[src/rtl/fifo_v1_pkg.sv]
// Shared defaults for the fifo_v1 slice: word width and address width.
// Optional sticky error flags are enabled by defining FIFO_ERR_FLAGS_EN.
package fifo_v1_pkg;
    localparam int FIFO_DEF_W = 8;
    localparam int FIFO_DEF_N = 4;
endpackage

[src/rtl/fifo_v1_ram.sv]
// Storage array for fifo_v1: 2**N x W, synchronous write port, asynchronous read port.
// Contents are never reset; the pointers in the parent decide what is valid.
module fifo_v1_ram
    import fifo_v1_pkg::*;
#(
    parameter int W = FIFO_DEF_W,
    parameter int N = FIFO_DEF_N
) (
    input  logic         clk,
    input  logic         we,
    input  logic [N-1:0] wa,
    input  logic [W-1:0] wd,
    input  logic [N-1:0] ra,
    output logic [W-1:0] rd
);
    logic [W-1:0] mem [2**N];

    always_ff @(posedge clk) begin
        if (we) begin
            mem[wa] <= wd;
        end
    end

    assign rd = mem[ra];
endmodule

[src/rtl/fifo_v1.sv]
// Single-clock show-ahead FIFO with empty/full/level status.
// Define FIFO_ERR_FLAGS_EN to add sticky ovf/udf outputs.
module fifo_v1
    import fifo_v1_pkg::*;
#(
    parameter int W = FIFO_DEF_W,
    parameter int N = FIFO_DEF_N
) (
    input  logic         clk,
    input  logic         rst_n,
    input  logic         we,
    input  logic [W-1:0] wd,
    input  logic         re,
    output logic [W-1:0] rd,
    output logic         empty,
    output logic         full,
`ifdef FIFO_ERR_FLAGS_EN
    output logic         ovf,
    output logic         udf,
`endif
    output logic [N:0]   level
);
    localparam int PW = N + 1;

    logic [PW-1:0] wptr;
    logic [PW-1:0] rptr;
    logic          wa;
    logic          ra;

    // Request/accept contract: a write is taken when we=1 and there is room
    // (or a read frees a slot in the same cycle); a read is taken when re=1
    // and a word is present. Requests that are not taken are dropped silently.
    assign empty = (wptr == rptr);
    assign full  = (wptr[N-1:0] == rptr[N-1:0]) && (wptr[N] != rptr[N]);
    assign level = wptr - rptr;

    assign wa = we & (~full | re);
    assign ra = re & ~empty;

    always_ff @(posedge clk or negedge rst_n) begin
        if (!rst_n) begin
            wptr <= '0;
            rptr <= '0;
        end else begin
            if (wa) begin
                wptr <= wptr + 1'b1;
            end
            if (ra) begin
                rptr <= rptr + 1'b1;
            end
        end
    end

`ifdef FIFO_ERR_FLAGS_EN
    always_ff @(posedge clk or negedge rst_n) begin
        if (!rst_n) begin
            ovf <= 1'b0;
            udf <= 1'b0;
        end else begin
            ovf <= ovf | (we & full & ~re);
            udf <= udf | (re & empty);
        end
    end
`endif

    fifo_v1_ram #(
        .W(W),
        .N(N)
    ) u_ram (
        .clk(clk),
        .we (wa),
        .wa (wptr[N-1:0]),
        .wd (wd),
        .ra (rptr[N-1:0]),
        .rd (rd)
    );
endmodule

[config.mk]
export PLATFORM = ihp-sg13g2
export DESIGN_NAME = fifo_v1
export DESIGN_NICKNAME = d
export VERILOG_FILES = /design/src/rtl/fifo_v1_pkg.sv /design/src/rtl/fifo_v1_ram.sv /design/src/rtl/fifo_v1.sv
export SDC_FILE = /design/constraint.sdc
export NUM_CORES = 1
export LEC_CHECK = 0
export ABC_AREA = 1
export ABC_CLOCK_PERIOD_IN_PS = 2600
export BUFFER_PORTS_ARGS = -buffer_cell sg13g2_buf_2
export CORE_ASPECT_RATIO = 1.25
export CORE_MARGIN = 20
export CORE_UTILIZATION = 65
export CTS_CLUSTER_DIAMETER = 200
export DETAILED_ROUTE_END_ITERATION = 12
export PLACE_DENSITY = 0.89
export SLEW_MARGIN = 20
export SYNTH_ARGS = -nofsm -noshare
export SYNTH_HDL_FRONTEND = slang
export SYNTH_HIERARCHICAL = 1
export SYNTH_SLANG_ARGS = --single-unit
[constraint.sdc]
create_clock -name clk -period 2.6 [get_ports clk]
set_input_delay 0.78 -clock clk [delete_from_list [all_inputs] [get_ports clk]]
set_output_delay 0.78 -clock clk [all_outputs]
set_load 0.05 [all_outputs]
==> run_results.csv <==
group,metric,value,unit
sta,drv_fanout,1,
sta,hold_violations,0,
sta,relSlewSlack,0.889,
run_status,failed_checks,"max-fanout violations",
sta,setup_viol,0,
sta,finClkSkew,0.00890,ns
clocking,cts_resized,0,
die,start_util,0.664,
critical_path,setup.worst_path.class,"reg2out",
global_route,grt_pass1_vias,6401,
synth,synth_cell_types,24,
die,pin_count,27,
place,port_buffers,26,
sta,final_max_slew_viol_count,0,
clocking,cts_buffer_depth,3,
die,die_x,166,um
drt,vias,6637,
worst_hold_path,hold_path.class,"reg2reg",
place,hpwl,18.9,mm
global_route,antenna_found_initial,0,
critical_path,crit_arrival,1.69,ns
drt,route.detailed.drc,0,
drt,vias_per_cell,5.93,
clocking,numClockSinks,138,
pwr,ir_drop,15300,uV
clocking,clkLatencyLatePin,0.37,ns
clocking,post_cts.repair.setup_buffers,0,
die,n_tap_cell,0,
global_route,grt_use_total,0.113,
drt,avgRoutedWirePerCell,24.4,um
clocking,cts_hold_buffers,0,
die,die_h,198,um
clocking,htreeDepth,5,
synth,ys_warn_count,4,
critical_path,cp.required,1.82,ns
synth,synth_seq_area_share,0.520,
finish,drive_gt1_frac,0.106,
finish,area_growth_syn_to_layout,21.2,%
synth,syn_inst,872,
clocking,clk_pin_slew,0.03,ns
sta,worst-slew-pin-transition,0.278,ns
sta,period_needed,2.47,ns
run_status,status,"finished, violations left",
die,core,0.0196,mm2
drt,drt_iter0_drc,484,
place,gp_congestion,0.528,
global_route,grt_pass1_wl,42.7,mm
die,die_area,0.0330,mm2
clocking,cts-root-buf,"buf_8",
die,rows,41,
critical_path,cp_max_fo,8,
drt,dr.pass1.iters,5,
sta,post-route-period-util,0.948,
clocking,cts_made_buffers,49,
place,place_area,0.0142,mm2
critical_path,start_kind,"register",
pwr,power-per-cell-area,646,mW/mm2
clocking,cts_tree,"built",
finish,final_core_util,0.805,
critical_path,worstSetupEndpointType,"output pin",
synth,syn_area,0.0130,mm2
finish,design_area,0.0158,mm2
global_route,grt-ovfl-total,0,
finish,diodes,0,
finish,nNetsFinal,1124,
sta,timing.fmax,406,MHz
run,maxCapViolCount,0,
synth,ys_seq_elements,138,
drt,routed_wl,27.3,mm
drt,ant_nets,0,
pwr,p_leak,0.356,uW
synth,synth_area_per_cell,14.9,um2
global_route,grt_max_degree,17,
[stage by stage]
step	instances	hold slack, ns	setup WS, ns	total power, uW	TNS, ns
3_5_place_dp	1061	0.280	0.484	7450	0
6_report	1120	0.284	0.134	10200	0
4_1_cts	1120	0.288	0.0532	10100	0
3_3_place_gp	1061	0.275	0.537	7340	0
5_1_grt	1120	0.301	-0.000708	10600	-0.000708
2_1_floorplan	999	0.265	0.840	6610	0
[logic make-up (layout without fill, tap and decap cells)]
family,after synthesis,count (layout),synth area share
compound gates,151,151,0.106
xor+xnor,16,16,0.0179
buf+inv,128,249,0.0799
flops,138,138,0.520
other cells,1,128,0.000559
simple gates,438,438,0.275
[metal layers]
layer   track usage  vias up  wire (um)
Metal1            -     3266          -
Metal5            0        -         37
Metal3        0.158      338      11000
Metal2        0.305     3029      14000
Metal4      0.00817        4       2240
[state kept, by name, indices dropped and copies added, names as in the netlist]
name and cells:
u_ram/mem 128, rptr 5, wptr 5
[critical path, stage by stage, from the launching register on]
cell and delay (ns):
dfrbpq_1 0.27, inv_2 0.14, buf_1 0.18, buf_1 0.17, nand2b_1 0.06, nand3_1 0.10, nand3_1 0.07, nand3_1 0.10
nand2_1 0.07, buf_2 0.15
[power breakdown]
group	internal, uW	switching, uW
sequential	4120	341
combinational	1070	2030
clock	1830	770
total	7030	3150
[cell type report]
class,count,area [um2]
clock inverter,10,54.4
tie,128,929
multi-input combinational,605,5190
inverter,77,434
sequential,138,6760
fill,737,3810
clock buffer,49,1500
timing repair buffer,113,882
[cell usage in the layout, fill, tap and decap left out, drive strengths merged]
cell type	netlist	routed
nor3	3	3
nand3	92	92
tiehi	1	128
nand2b	51	51
nor2	37	37
a21oi	24	24
dfrbpq	138	138
nor2b	3	3
xor2	5	5
inv	77	87
nand2	250	250
nand3b	1	1
and3	1	1
buf	51	162
xnor2	11	11
o21ai	127	127
[final timing paths]
kind / from / endpoint / slack, ns / cells after the start
worst min-delay path: u_ram/mem[4][6] / u_ram/mem[4][6] / 0.28 / 2
max in group asynchronous: rst_n / rptr[3] / 1.70 / 2
worst max register to register: rptr[2] / u_ram/mem[5][7] / 0.57 / 12
min in group asynchronous: rst_n / wptr[0] / 0.60 / 1
worst min register to register: u_ram/mem[4][6] / u_ram/mem[4][6] / 0.28 / 2
worst max-delay path: rptr[2] / rd[0] / 0.13 / 9
[cell usage after synthesis (all sizes together)]
| master | number | area, um2 |
|---|---|---|
| dfrbpq | 138 | 6760 |
| and3 | 1 | 12.7 |
| nand2 | 250 | 1880 |
| a21oi | 24 | 229 |
| tiehi | 1 | 7.26 |
| nand3 | 92 | 835 |
| xnor2 | 11 | 160 |
| buf | 51 | 604 |
| nor3 | 3 | 49.0 |
| nand2b | 51 | 463 |
| nor2 | 37 | 294 |
| inv | 77 | 434 |
| o21ai | 127 | 1150 |
| nand3b | 1 | 12.7 |
| xor2 | 5 | 72.6 |
| nor2b | 3 | 27.2 |
(Power assumes the default switching activity.)
